File: config.mk
export PLATFORM = asap7
export DESIGN_NAME = mult2c_share_arb_flat
export DESIGN_NICKNAME = d
export VERILOG_FILES = /design/src/rtl/mult2c_pkg.sv /design/src/rtl/mult2c_share_arb_if.sv /design/src/rtl/mult2c_rr_pick.sv /design/src/rtl/mult2c_share_arb.sv /design/src/flat_wrapper.sv
export SDC_FILE = /design/constraint.sdc
export NUM_CORES = 1
export LEC_CHECK = 0
export ABC_AREA = 1
export BUFFER_PORTS_ARGS = -buffer_cell BUFx2_ASAP7_75t_R
export CAP_MARGIN = 20
export CORE_MARGIN = 1
export CORE_UTILIZATION = 50
export CORNER = TC
export DETAILED_ROUTE_END_ITERATION = 10
export GPL_TIMING_DRIVEN = 0
export PLACE_DENSITY = 0.78
export SYNTH_ARGS = -nofsm -noshare
export SYNTH_HDL_FRONTEND = slang
export SYNTH_SLANG_ARGS = --single-unit
File: constraint.sdc
# times in ps, capacitances in fF
create_clock -name clk -period 350 [get_ports clk]
set_input_delay 52.5 -clock clk [delete_from_list [all_inputs] [get_ports clk]]
set_output_delay 52.5 -clock clk [all_outputs]
set_load 3 [all_outputs]
File: src/rtl/mult2c_pkg.sv
// Shared types and constants for the shared Q1.3 fractional-multiplier arbiter.
package mult2c_pkg;

   // Operand is signed Q1.3, product is signed Q1.6 (sign at bit 6).
   localparam int OP_W           = 4;
   localparam int PROD_W         = 7;
   localparam int OP_FRAC_BITS   = 3;
   localparam int PROD_FRAC_BITS = 6;
   localparam int PROD_SIGN_BIT  = PROD_W - 1;

   typedef enum logic [1:0] {
      ST_IDLE  = 2'd0,
      ST_START = 2'd1,
      ST_WAIT  = 2'd2,
      ST_RESP  = 2'd3
   } state_e;

endpackage

File: src/rtl/mult2c_share_arb_if.sv
// Requester-side and multiplier-side signals of the shared multiplier arbiter.
//
// Handshake: a requester holds req[i] high with stable operands until it sees
// the one-cycle ack[i] pulse (operands sampled), then drops or replaces req[i].
// The result arrives later as a one-cycle rsp_valid[i] pulse, qualifying
// rsp_product and rsp_err in that same cycle. There is no back-pressure on
// responses. Toward the multiplier, mul_st is a one-cycle start pulse with
// mul_mcand/mul_mplier stable; completion is the rising edge of mul_done.
interface mult2c_share_arb_if #(
   parameter int N_REQ = 4
);
   import mult2c_pkg::*;

   logic [N_REQ-1:0]      req;
   logic [OP_W*N_REQ-1:0] mcand_in;
   logic [OP_W*N_REQ-1:0] mplier_in;
   logic [N_REQ-1:0]      ack;
   logic [N_REQ-1:0]      rsp_valid;
   logic [PROD_W-1:0]     rsp_product;
   logic                  rsp_err;
   logic                  mul_st;
   logic [OP_W-1:0]       mul_mcand;
   logic [OP_W-1:0]       mul_mplier;
   logic [PROD_W-1:0]     mul_product;
   logic                  mul_done;

   // Arbiter side.
   modport slave (
      input  req, mcand_in, mplier_in, mul_product, mul_done,
      output ack, rsp_valid, rsp_product, rsp_err, mul_st, mul_mcand, mul_mplier
   );

   // Environment side: requesters plus the multiplier.
   modport master (
      output req, mcand_in, mplier_in, mul_product, mul_done,
      input  ack, rsp_valid, rsp_product, rsp_err, mul_st, mul_mcand, mul_mplier
   );

endinterface

File: src/rtl/mult2c_rr_pick.sv
// Rotating-priority pick: first set req bit after rr_ptr, wrapping around.
module mult2c_rr_pick #(
   parameter int N_REQ = 4,
   parameter int IDX_W = (N_REQ > 1) ? $clog2(N_REQ) : 1
) (
   input  logic [N_REQ-1:0] req,
   input  logic [IDX_W-1:0] rr_ptr,
   output logic [N_REQ-1:0] grant,
   output logic [IDX_W-1:0] gidx,
   output logic             any
);

   // Scan N_REQ positions starting just past rr_ptr; the first hit wins.
   always_comb begin
      grant = '0;
      gidx  = '0;
      any   = 1'b0;
      for (int k = 1; k <= N_REQ; k++) begin
         if (!any && req[(int'(rr_ptr) + k) % N_REQ]) begin
            any                                  = 1'b1;
            gidx                                 = IDX_W'((int'(rr_ptr) + k) % N_REQ);
            grant[(int'(rr_ptr) + k) % N_REQ]    = 1'b1;
         end
      end
   end

endmodule

File: src/rtl/mult2c_share_arb.sv
// Round-robin sequencer sharing one external Q1.3 multiplier among N_REQ
// requesters. Pure control plus operand/result registers.
module mult2c_share_arb
   import mult2c_pkg::*;
#(
   parameter int N_REQ     = 4,
   parameter int TIMEOUT   = 32,
   parameter int DRAIN_CYC = 8
) (
   input  logic              clk,
   input  logic              rst,
   mult2c_share_arb_if.slave bus,
   output logic              busy,
   output state_e            dbg_state
);

   localparam int IDX_W = $clog2(N_REQ);
   localparam int TMO_W = $clog2(TIMEOUT);
   localparam int DRN_W = $clog2(DRAIN_CYC + 1);

   state_e              state_q, state_d;
   logic [IDX_W-1:0]    rr_q, rr_d;
   logic [IDX_W-1:0]    gidx_q, gidx_d;
   logic [DRN_W-1:0]    drain_q, drain_d;
   logic [TMO_W-1:0]    tcnt_q, tcnt_d;
   logic                done_q, done_d;
   logic [PROD_W-1:0]   res_q, res_d;
   logic                err_q, err_d;
   logic [N_REQ-1:0]    ack_q, ack_d;
   logic [N_REQ-1:0]    rsp_valid_q, rsp_valid_d;
   logic [PROD_W-1:0]   rsp_product_q, rsp_product_d;
   logic                rsp_err_q, rsp_err_d;
   logic                busy_q, busy_d;
   logic                mul_st_q, mul_st_d;
   logic [OP_W-1:0]     mul_mcand_q, mul_mcand_d;
   logic [OP_W-1:0]     mul_mplier_q, mul_mplier_d;

   logic [N_REQ-1:0]    pick_grant;
   logic [IDX_W-1:0]    pick_idx;
   logic                pick_any;
   logic                done_edge;

   mult2c_rr_pick #(
      .N_REQ (N_REQ),
      .IDX_W (IDX_W)
   ) u_pick (
      .req    (bus.req),
      .rr_ptr (rr_q),
      .grant  (pick_grant),
      .gidx   (pick_idx),
      .any    (pick_any)
   );

   // mul_done may be a level, so only its rising edge counts as completion.
   assign done_edge = bus.mul_done & ~done_q;

   // Next-state and next-output logic; every output is registered (Moore).
   always_comb begin
      state_d       = state_q;
      rr_d          = rr_q;
      gidx_d        = gidx_q;
      drain_d       = drain_q;
      tcnt_d        = tcnt_q;
      done_d        = bus.mul_done;
      res_d         = res_q;
      err_d         = err_q;
      ack_d         = '0;
      rsp_valid_d   = '0;
      rsp_product_d = rsp_product_q;
      rsp_err_d     = rsp_err_q;
      mul_st_d      = 1'b0;
      mul_mcand_d   = mul_mcand_q;
      mul_mplier_d  = mul_mplier_q;

      case (state_q)
         ST_IDLE: begin
            if (drain_q != '0) begin
               // Let a multiplier left running across reset finish first.
               drain_d = drain_q - DRN_W'(1);
            end else if (pick_any) begin
               mul_mcand_d  = bus.mcand_in[int'(pick_idx)*OP_W +: OP_W];
               mul_mplier_d = bus.mplier_in[int'(pick_idx)*OP_W +: OP_W];
               gidx_d       = pick_idx;
               ack_d        = pick_grant;
               mul_st_d     = 1'b1;
               state_d      = ST_START;
            end
         end
         ST_START: begin
            tcnt_d  = '0;
            state_d = ST_WAIT;
         end
         ST_WAIT: begin
            tcnt_d = tcnt_q + TMO_W'(1);
            if (done_edge) begin
               res_d   = bus.mul_product;
               err_d   = 1'b0;
               state_d = ST_RESP;
            end else if (tcnt_q == TMO_W'(TIMEOUT - 1)) begin
               res_d   = '0;
               err_d   = 1'b1;
               state_d = ST_RESP;
            end
         end
         ST_RESP: begin
            rsp_valid_d[gidx_q] = 1'b1;
            rsp_product_d       = res_q;
            rsp_err_d           = err_q;
            rr_d                = gidx_q;
            state_d             = ST_IDLE;
         end
         default: state_d = ST_IDLE;
      endcase

      busy_d = (state_d != ST_IDLE) || (drain_q != '0);
   end

   // State and output registers; reset abandons any operation in flight.
   always_ff @(posedge clk) begin
      if (rst) begin
         state_q       <= ST_IDLE;
         rr_q          <= IDX_W'(N_REQ - 1);
         gidx_q        <= '0;
         drain_q       <= DRN_W'(DRAIN_CYC);
         tcnt_q        <= '0;
         done_q        <= 1'b0;
         res_q         <= '0;
         err_q         <= 1'b0;
         ack_q         <= '0;
         rsp_valid_q   <= '0;
         rsp_product_q <= '0;
         rsp_err_q     <= 1'b0;
         busy_q        <= 1'b0;
         mul_st_q      <= 1'b0;
         mul_mcand_q   <= '0;
         mul_mplier_q  <= '0;
      end else begin
         state_q       <= state_d;
         rr_q          <= rr_d;
         gidx_q        <= gidx_d;
         drain_q       <= drain_d;
         tcnt_q        <= tcnt_d;
         done_q        <= done_d;
         res_q         <= res_d;
         err_q         <= err_d;
         ack_q         <= ack_d;
         rsp_valid_q   <= rsp_valid_d;
         rsp_product_q <= rsp_product_d;
         rsp_err_q     <= rsp_err_d;
         busy_q        <= busy_d;
         mul_st_q      <= mul_st_d;
         mul_mcand_q   <= mul_mcand_d;
         mul_mplier_q  <= mul_mplier_d;
      end
   end

   assign bus.ack         = ack_q;
   assign bus.rsp_valid   = rsp_valid_q;
   assign bus.rsp_product = rsp_product_q;
   assign bus.rsp_err     = rsp_err_q;
   assign bus.mul_st      = mul_st_q;
   assign bus.mul_mcand   = mul_mcand_q;
   assign bus.mul_mplier  = mul_mplier_q;
   assign busy            = busy_q;
   assign dbg_state       = state_q;

endmodule

File: src/flat_wrapper.sv
// flat-port wrapper written by rule: the top's interface ports become plain ports
module mult2c_share_arb_flat import mult2c_pkg::*;
#(
   parameter int N_REQ     = 4,
   parameter int TIMEOUT   = 32,
   parameter int DRAIN_CYC = 8
)
  (clk, rst, busy, dbg_state, bus_req, bus_mcand_in, bus_mplier_in, bus_mul_product, bus_mul_done, bus_ack, bus_rsp_valid, bus_rsp_product, bus_rsp_err, bus_mul_st, bus_mul_mcand, bus_mul_mplier);
  mult2c_share_arb_if #(.N_REQ(N_REQ)) bus_i ();
  input  logic clk;
  input  logic rst;
  output logic busy;
  output state_e dbg_state;
  input wire logic [$bits(bus_i.req)-1:0] bus_req;
  input wire logic [$bits(bus_i.mcand_in)-1:0] bus_mcand_in;
  input wire logic [$bits(bus_i.mplier_in)-1:0] bus_mplier_in;
  input wire logic [$bits(bus_i.mul_product)-1:0] bus_mul_product;
  input wire logic [$bits(bus_i.mul_done)-1:0] bus_mul_done;
  output wire logic [$bits(bus_i.ack)-1:0] bus_ack;
  output wire logic [$bits(bus_i.rsp_valid)-1:0] bus_rsp_valid;
  output wire logic [$bits(bus_i.rsp_product)-1:0] bus_rsp_product;
  output wire logic [$bits(bus_i.rsp_err)-1:0] bus_rsp_err;
  output wire logic [$bits(bus_i.mul_st)-1:0] bus_mul_st;
  output wire logic [$bits(bus_i.mul_mcand)-1:0] bus_mul_mcand;
  output wire logic [$bits(bus_i.mul_mplier)-1:0] bus_mul_mplier;
  assign bus_i.req = bus_req;
  assign bus_i.mcand_in = bus_mcand_in;
  assign bus_i.mplier_in = bus_mplier_in;
  assign bus_i.mul_product = bus_mul_product;
  assign bus_i.mul_done = bus_mul_done;
  assign bus_ack = bus_i.ack;
  assign bus_rsp_valid = bus_i.rsp_valid;
  assign bus_rsp_product = bus_i.rsp_product;
  assign bus_rsp_err = bus_i.rsp_err;
  assign bus_mul_st = bus_i.mul_st;
  assign bus_mul_mcand = bus_i.mul_mcand;
  assign bus_mul_mplier = bus_i.mul_mplier;
  mult2c_share_arb #(.N_REQ(N_REQ), .TIMEOUT(TIMEOUT), .DRAIN_CYC(DRAIN_CYC)) u_core (.clk(clk), .rst(rst), .bus(bus_i), .busy(busy), .dbg_state(dbg_state));
endmodule
==> out/qor.yml, run 1 <==
status: "finished, violations left"
failed_checks: "negative setup slack"
slew_headroom_pct: 79.2
worst_pin_slew_ps: 66.4
syn_area_um2: 42.9
core_area_um2: 84.8
antenna_cells: 0
vias: 3200
num-nets-final: 511
power.share.switching_pct: 35.9
worstPathMaxFanout: 6
detailed_place.area_um2: 50.2
clkSinkCount: 50
finalCriticalPeriod_ps: 359
critical-path-top-delay-family: "simple AND/OR/NAND/NOR gates"
postRouteAntennaNets: 0
seq_area_frac_synth_pct: 34.0
postLayoutSetupSlackWorst_ps: -9.37
synthToLayoutAreaGrowth_pct: 25.3
clock_slew_at_the_register_clock_pins_of_the_worst_setup_and_hold_paths_ps: 46
numCtsBuffers: 5
ir_worst_vdd_uv: 3480
max_cap_violations: 0
place.detailed.instances: 501
report.final.setup_viol: 11
global_route_total_usage_across_every_layer_pct: 8.50
gp_congestion: 0.537
overflow: 0
count_of_synthesis_stage_warnings_from_yosys: 1
initial_core_util_pct: 50.6
cellInternalPower_w: 0.000333
syn_nets: 407
worst_reg2reg_setup_slack_ps: -9
hold_violations: 0
highest_count_cells_in_the_layout_ignoring_fill_and_taps: "86 x BUFx2, 59 x INVx1, 49 x DFFHQNx1"
synthDominantAreaCellType: "DFFHQNx1"
total_leakage_power_nw: 52.1
cts.hold.buffers_added: 0
dp_hpwl_um: 653
timing.critical_path.to_type: "register"
power_frac_seq_pct: 43.4
rsz0062_at_grt: "true"
final.hold.worst_slack_ps: 7.79
finalInstanceArea_um2: 53.7
ctsHtreeMaxLevel: 2
grt_pass1_vias: 3154
fp-row-count: 34
synth.lib_cells_used.distinct: 28
die_w_um: 11.3
timing.reg2reg.worst_path_depth: 13
critical_path.reg2reg.startpoint: "u_core.rr_q[0]$_SDFFE_PP1P_"
hold_class: "in2reg"
yosysTopAreaCellShare_pct: 34.0
holdPathStages: 2
hp-start: "bus_mul_done"
critical_path.max_stage_delay_ps: 75
setup-tns-final_ps: -79.6
cts_max_path_buffers: 2
worst-setup-path-type: "reg2reg"
grt_max_degree: 16
power.switching_w: 0.000186
clk_network_pwr_share_pct: 16.4
finalCoreUtilization_pct: 63.4
comb_power_share_pct: 40.2
drc: 0
port_buffers: 72
synth.top_cells.by_area: "DFFHQNx1 34%, OAI21x1 7.6%, NAND2x1 6.3%"
worst_path_max_delay_cell: "DFFHQNx2"
insertion_delay_ps: 58
sequence_of_cells_on_the_critical_path: "BUFx3, INVx3, AND2x2, OAI21x1, NAND2x2, NOR2x2, NAND2x2, OAI21x1, NOR2x2, BUFx3, AOI21x1, NOR2x1, AOI21x1"
drt_first_pass_iters: 3
worstPathArrival_ps: 405
worst_r2r_endpoint: "u_core.bus.mul_mplier[1]$_SDFFE_PP0P_"
cts_tree: "built"
syn-mean-instance-area_um2: 0.119
first_iter_violations: 32
powerDensity_nw_per_um2: 9670
crit_path_start_kind: "register"
die_area_um2: 127
post_drt_wl_per_cell_um: 1.54
timing.critical_path.required_ps: 395
max_clock_freq_mhz: 2780
period_share_pct: 103
io-pin-count: 74
global_route_wire_length_before_repair_um: 1400
die-height_um: 11.3
final.setup_skew_ps: 7.02
number_of_pins_exceeding_their_max_slew_limit_in_the_final_report: 0
route.detailed.vias_per_inst: 5.99
synth.ff_latch_count: 50
worst-path-buf-inv: 3
stdcell_count: 534
drive_gt1_share_pct: 42.1
postRouteWirelength_um: 822
min_to: "u_core.done_q$_SDFF_PP0_"
mostFrequentLayoutCell: "BUFx2"
syn-instance-count: 361
cts.root.buffer_cell: "BUFx2"
[cell usage after synthesis (all sizes together)]
| cell type | instances |
|---|---|
| AND2 | 29 |
| AND3 | 16 |
| AND4 | 1 |
| AO21 | 14 |
| AO22 | 8 |
| AO221 | 1 |
| AO32 | 2 |
| AOI21 | 22 |
| AOI211 | 2 |
| BUF | 13 |
| DFFHQN | 50 |
| INV | 66 |
| NAND2 | 33 |
| NAND3 | 3 |
| NOR2 | 35 |
| NOR3 | 4 |
| OA21 | 22 |
| OA211 | 4 |
| OAI21 | 28 |
| OR3 | 6 |
| XNOR2 | 1 |
| XOR2 | 1 |
[how the worst max path moves through the flow]
stage	startpoint	to	slack, ps	cells after the start
3_5_place_dp	u_core.rr_q[0]$_SDFFE_PP1P_	u_core.bus.mul_mplier[1]$_SDFFE_PP0P_	-31	13
6_report	u_core.rr_q[0]$_SDFFE_PP1P_	u_core.bus.mul_mplier[1]$_SDFFE_PP0P_	-9	13
2_1_floorplan	u_core.rr_q[0]$_SDFFE_PP1P_	u_core.bus.mul_mplier[0]$_SDFFE_PP0P_	-4	13
4_1_cts	u_core.rr_q[0]$_SDFFE_PP1P_	u_core.bus.mul_mplier[2]$_SDFFE_PP0P_	-15	12
3_3_place_gp	u_core.rr_q[0]$_SDFFE_PP1P_	u_core.bus.mul_mplier[3]$_SDFFE_PP0P_	-24	13
5_1_grt	u_core.rr_q[0]$_SDFFE_PP1P_	u_core.bus.mul_mcand[0]$_SDFFE_PP0P_	-25	12
[what timing repair did]
item | CTS | global route
gates cloned | 1 | 1
pin swaps | 11 | 11
gates resized for setup | 10 | 6
setup buffers | 15 | 8
setup endpoints to repair | 10 | 13
[cell families (layout without fill, tap and decap cells)]
group	after synthesis	after routing	synth area share, %
AND/OR/NAND/NOR	127	127	28.6
AO/OA/AOI/OAI	103	103	26.9
buffers and inverters	79	184	9.69
flip-flops	50	50	34.0
XOR/XNOR	2	2	0.748
[flip-flops by register name (all words and copies together), names as in the netlist, 2 cells and up]
register / cells
u_core.tcnt_q: 5
u_core.bus.mul_mcand: 4
u_core.dbg_state: 2
u_core.bus.rsp_product: 7
u_core.bus.rsp_valid: 4
u_core.drain_q: 4
u_core.res_q: 7
u_core.bus.mul_mplier: 4
u_core.bus.ack: 4
u_core.rr_q: 2
u_core.gidx_q: 2
[cell type report]
type	count	area [um2]
Multi-Input combinational cell	232	24.6
Sequential cell	50	14.6
Clock buffer	7	0.642
Tap cell	68	1.98
Buffer	13	1.25
Clock inverter	1	0.102
Inverter	66	3.05
Fill cell	484	31.0
Timing Repair Buffer	97	7.55
[per-stage QoR]
stage / worst slack, ps / power, W
after global placement: -24.2 / 0.000422
after detailed placement: -31.2 / 0.000424
after global routing: -25.3 / 0.000537
after floorplan: -4.09 / 0.000384
after CTS: -15.2 / 0.000512
final: -9.37 / 0.000519
[worst reg2reg max path: cells and delay by family (launching register included)]
family                 cells  stage delay [ps]
AO/OA/AOI/OAI              4               77
buffers and inverters      3               69
flip-flops                 1               75
AND/OR/NAND/NOR            6              127
[metal layers]
| layer | GRT usage (%) | routed length, um |
|---|---|---|
| M7 | 0 | 0 |
| M6 | 0 | 0 |
| M5 | 2.14 | 20 |
| M4 | 4.07 | 108 |
| M3 | 16.3 | 375 |
| M2 | 19.1 | 317 |
[power by group through the flow]
stage | logic, W | registers, W | clock network (W)
after floorplan | 0.000152 | 0.000232 | 0
after global placement | 0.000188 | 0.000234 | 0
after detailed placement | 0.000190 | 0.000234 | 0
after CTS | 0.000201 | 0.000226 | 0.0000858
after global routing | 0.000220 | 0.000227 | 0.0000905
final | 0.000209 | 0.000226 | 0.0000850
(Power assumes the default switching activity.)
==> run 2, diff against run 1 <==
Settings changed: ABC_AREA 1 to unset, CORE_UTILIZATION 50 to 49.
==> out/qor.yml, run 2 <==
status: "finished, final reports clean"
timing.reg2reg.worst_path_depth: 7
timing.critical_path.required_ps: 402
postRouteWirelength_um: 677
synthArstFlopShare_pct: 0
syn-instance-count: 302
ir_worst_vdd_uv: 3120
initial_core_util_pct: 51.2
total_leakage_power_nw: 42.4
synth.lib_cells_used.distinct: 33
overflow: 0
setup-tns-final_ps: 0
synth.ff_latch_count: 50
synth.top_cells.by_area: "DFFHQNx1 39%, AND2x2 8.0%, NAND2x1 6.1%"
cts.hold.buffers_added: 0
worstPathMaxFanout: 10
report.final.setup_viol: 0
cts_tree: "built"
m4WireLength_um: 63
detailed_place.area_um2: 43.9
worst_pin_slew_ps: 98.5
post_drt_wl_per_cell_um: 1.53
vias: 2651
global_route_total_usage_across_every_layer_pct: 7.58
hold_violations: 0
worstPathArrival_ps: 349
highest_count_cells_in_the_layout_ignoring_fill_and_taps: "83 x BUFx2, 50 x DFFHQNx1, 44 x INVx1"
crit_path_start_kind: "register"
die_area_um2: 114
clkSinkCount: 50
numCtsBuffers: 5
powerDensity_nw_per_um2: 10700
finalCriticalPeriod_ps: 296
m3_layer_wire_length_in_the_routed_design_um: 316
timing.critical_path.to_type: "register"
port_buffers: 70
grt_pass1_vias: 2733
synthFlopType: "DFFHQNx1"
mostFrequentLayoutCell: "BUFx2"
postRouteAntennaNets: 0
drt_first_pass_iters: 3
worst-setup-path-type: "reg2reg"
hold_class: "in2reg"
holdPathStages: 2
fp-row-count: 31
m2Wirelength_um: 255
finalInstanceArea_um2: 44.7
cts.root.buffer_cell: "BUFx2"
syn-mean-instance-area_um2: 0.123
grt_max_degree: 17
final.setup_skew_ps: 6.60
syn_area_um2: 37.0
ctsHtreeMaxLevel: 2
insertion_delay_ps: 59
syn_nets: 348
dp_hpwl_um: 531
cts_resized: 0
synthDominantAreaCellType: "DFFHQNx1"
drive_gt1_share_pct: 45.0
rsz0062_at_grt: "false"
seq_area_frac_synth_pct: 39.4
route.detailed.vias_per_inst: 6.00
cts_max_path_buffers: 2
gp_congestion: 0.560
synth.top_cells.by_count: "50 x DFFHQNx1, 44 x INVx1, 34 x AND2x2"
yosysTopAreaCellShare_pct: 39.4
slew_headroom_pct: 69.2
synthToLayoutAreaGrowth_pct: 20.7
clock_slew_at_the_register_clock_pins_of_the_worst_setup_and_hold_paths_ps: 48
drc: 0
die-height_um: 10.7
first_iter_violations: 65
core_area_um2: 72.3
global_route_wire_length_before_repair_um: 1120
count_of_synthesis_stage_warnings_from_yosys: 1
finalCoreUtilization_pct: 61.8
number_of_pins_exceeding_their_max_slew_limit_in_the_final_report: 0
antenna_cells: 0
die_w_um: 10.7
num-nets-final: 425
io-pin-count: 74
period_share_pct: 84.6
max_clock_freq_mhz: 3380
max_cap_violations: 0
postCtsSetupRepairBufs: 0
yosysMostFrequentCell: "DFFHQNx1"
run 2: cell count changes after synthesis, moves of 5 or more:
| cell | delta |
|---|---|
| OAI21x1 | -25 |
| OR2x2 | +5 |
| NAND2x1 | -5 |
| NOR2x1 | -12 |
| INVx1 | -17 |
| AO22x1 | -7 |
| AOI21x1 | -17 |
| OR3x1 | +10 |
| OA211x2 | +10 |
| OA21x2 | -7 |
| NOR2x2 | -8 |
| AND2x2 | +6 |
run 2: cells by family (layout without fill, tap and decap cells):
kind of cell,after synthesis,count (layout),synth area share (%)
AO/OA/AOI/OAI,68,68,20.4
AND/OR/NAND/NOR,121,121,29.8
XOR/XNOR,2,2,0.867
buffers and inverters,61,139,9.54
flip-flops,50,50,39.4
run 2: critical path, cell delays in order (launching register included):
cell	delay (ps)
DFFHQNx1	65
BUFx6f	27
OR3x1	33
OR3x1	38
OR3x1	38
NAND2x1	39
OR3x1	29
AO21x1	19
run 2: layout make-up:
cell class                      instances  area, um2
Fill cell                             407       27.6
Multi-Input combinational cell        191       18.9
Sequential cell                        50       14.6
Timing Repair Buffer                   70       5.10
Inverter                               45       1.98
Tap cell                               62       1.81
Buffer                                 16       1.55
Clock buffer                            6      0.569
Clock inverter                          2      0.190
run 2: stage by stage:
stage	setup WS [ps]	power [W]	cells	hold WS [ps]
final	53.8	0.000479	442	4.89
after detailed placement	53.9	0.000401	434	61.4
after CTS	54.7	0.000481	442	3.31
after floorplan	72.8	0.000367	302	54.6
after global placement	54.5	0.000398	434	61.0
after global routing	44.6	0.000495	442	1.17
run 2: power by group:
part           internal (W)  total [W]  switching [W]  leakage [nW]
registers          0.000208   0.000225      0.0000164          11.0
clock network     0.0000300  0.0000873      0.0000573         0.878
logic             0.0000870   0.000167      0.0000799          30.5
run 2: final timing paths:
kind	start	end	slack, ps
setup / recovery	u_core.dbg_state[1]$_SDFF_PP0_	u_core.busy$_SDFF_PP0_	54
hold / removal	bus_req[3]	u_core.bus.ack[3]$_SDFF_PP0_	5
setup reg to reg	u_core.dbg_state[1]$_SDFF_PP0_	u_core.busy$_SDFF_PP0_	54
hold reg to reg	u_core.bus.mul_mcand[3]$_SDFFE_PP0P_	u_core.bus.mul_mcand[3]$_SDFFE_PP0P_	62
run 2: metal layers:
| layer | GRT usage, % | up-vias | share of wire, % |
|---|---|---|---|
| M1 | - | 1151 | - |
| M5 | 3.30 | 0 | 6.2 |
| M7 | 0 | - | 0 |
| M4 | 3.43 | 45 | 9.3 |
| M2 | 15.1 | 1322 | 38 |
| M6 | 0 | 0 | 0 |
| M3 | 15.2 | 133 | 47 |
==> run 3, diff against run 2 <==
Settings changed: CORE_UTILIZATION 49 to 54, PLACE_DENSITY 0.78 to 0.82.
Clock period 350 ps to 300 ps, I/O delays scaled along.
==> out/qor.yml, run 3 (synthesized netlist as in run 2, its figures left out) <==
global_route_wire_length_before_repair_um: 1140
worst-setup-path-type: "reg2reg"
power_frac_seq_pct: 47.2
clkSinkCount: 50
regArea_um2: 14.6
critical_path.max_stage_delay_ps: 63
grt_max_degree: 17
number_of_pins_exceeding_their_max_slew_limit_in_the_final_report: 0
insertion_delay_ps: 58
m4WireLength_um: 60
worst_pin_slew_ps: 98.5
final.fill_count: 381
powerDensity_nw_per_um2: 12400
worst_path_max_delay_cell: "DFFHQNx1"
worstPathMaxFanout: 10
sequence_of_cells_on_the_critical_path: "BUFx4f, INVx2, AO21x1, AOI221x1, AND2x2, OR4x1, OA211x2"
die_area_um2: 106
vias: 2830
status: "finished, final reports clean"
power.switching_w: 0.000180
die-height_um: 10.3
cts_max_path_buffers: 2
gp_congestion: 0.566
hold_class: "in2reg"
num-nets-final: 429
finalCriticalPeriod_ps: 293
post_drt_wl_per_cell_um: 1.52
first_iter_violations: 63
drt_first_pass_iters: 3
m3_layer_wire_length_in_the_routed_design_um: 321
hold_violations: 0
synthToLayoutAreaGrowth_pct: 21.4
numCtsBuffers: 5
max_clock_freq_mhz: 3410
setup-tns-final_ps: 0
report.final.setup_viol: 0
power.share.switching_pct: 32.4
finalPower_w: 0.000556
worstPathArrival_ps: 358
clock_slew_at_the_register_clock_pins_of_the_worst_setup_and_hold_paths_ps: 47
rsz0062_at_grt: "false"
initial_core_util_pct: 55.7
drc: 0
overflow: 0
drive_gt1_share_pct: 46.1
timing.critical_path.required_ps: 364
slew_headroom_pct: 69.2
io-pin-count: 74
dp_hpwl_um: 533
highest_count_cells_in_the_layout_ignoring_fill_and_taps: "85 x BUFx2, 50 x DFFHQNx1, 44 x INVx1"
cts.root.buffer_cell: "BUFx2"
multi_input_area_um2: 19.0
antenna_cells: 0
final.setup_skew_ps: 5.62
postRouteWirelength_um: 677
max_cap_violations: 0
total_leakage_power_nw: 42.9
ir_worst_vdd_uv: 3690
cellInternalPower_w: 0.000376
clk_network_pwr_share_pct: 16.9
die_w_um: 10.3
fp-row-count: 30
postRouteAntennaNets: 0
core_area_um2: 66.5
m2Wirelength_um: 242
crit_path_start_kind: "register"
port_buffers: 70
period_share_pct: 97.7
ctsHtreeMaxLevel: 2
timing.critical_path.to_type: "register"
mostFrequentLayoutCell: "BUFx2"
cts_tree: "built"
grt_pass1_vias: 2805
comb_power_share_pct: 35.9
route.detailed.vias_per_inst: 6.37
global_route_total_usage_across_every_layer_pct: 7.99
-- run 3: cell types whose count changed in the layout (fill, tap and decap cells not counted), sizes merged --
cell  previous run  this run
BUF             92        96
-- run 3: area by class of cell --
cell class	count	area share [%]
flip-flops and latches	50	32.4
plain buffers	16	3.44
multi-input cells	191	42.2
clock buffers	6	1.07
inverters	45	4.41
clock inverters	2	0.454
repair buffers	74	12.1
well taps	60	3.89
-- run 3: worst paths after layout --
check	from	endpoint	slack, ps	cells past startpoint
setup reg to reg	u_core.rr_q[1]$_SDFFE_PP1P_	u_core.bus.mul_mcand[1]$_SDFFE_PP0P_	7	7
hold / removal	rst	u_core.tcnt_q[1]$_SDFFE_PP0P_	3	2
hold reg to reg	u_core.err_q$_SDFFE_PP0P_	u_core.err_q$_SDFFE_PP0P_	61	1
setup / recovery	u_core.rr_q[1]$_SDFFE_PP1P_	u_core.bus.mul_mcand[1]$_SDFFE_PP0P_	7	7
-- run 3: worst max-delay path: cells and delay by family (launching register included) --
kind	cells	cell delay [ps]
compound gates	3	111
simple gates	2	77
flops	1	63
buf+inv	2	46
-- run 3: power by group through the flow --
stage               combinational (W)  sequential [W]  clock [W]
floorplan                    0.000158        0.000270          0
global placement             0.000193        0.000272          0
detailed placement           0.000195        0.000272          0
CTS                          0.000196        0.000262  0.0000950
global route                 0.000209        0.000264  0.0000996
finish                       0.000199        0.000262  0.0000938
-- run 3: repair_timing --
item,4_1_cts,5_1_grt
resized for setup,0,2
setup buffers,0,2
endpoints found under the hold margin,2,0
hold buffers,2,0
endpoints found under the setup margin,0,4
-- run 3: metrics by stage --
stage	std cells	instance area [um2]	setup WS, ps	utilization [%]	hold WS (ps)
after global routing	444	44.9	0.901	67.6	0.936
after CTS	442	44.7	5.61	67.2	2.85
after global placement	432	43.9	6.10	66.0	61.4
after floorplan	302	37.0	22.8	-	47.1
after detailed placement	432	43.9	5.06	66.0	62.0
final	444	44.9	6.77	67.6	3.21
-- run 3: metal layers --
metal  GRT usage (%)  up-vias  share of wire, %
M7                 0        -                 0
M6                 0        0                 0
M5              4.21        0               7.7
M4              2.51       52               8.9
M3              16.5      174                47
M2              15.7     1445                36
M1                 -     1159                 -
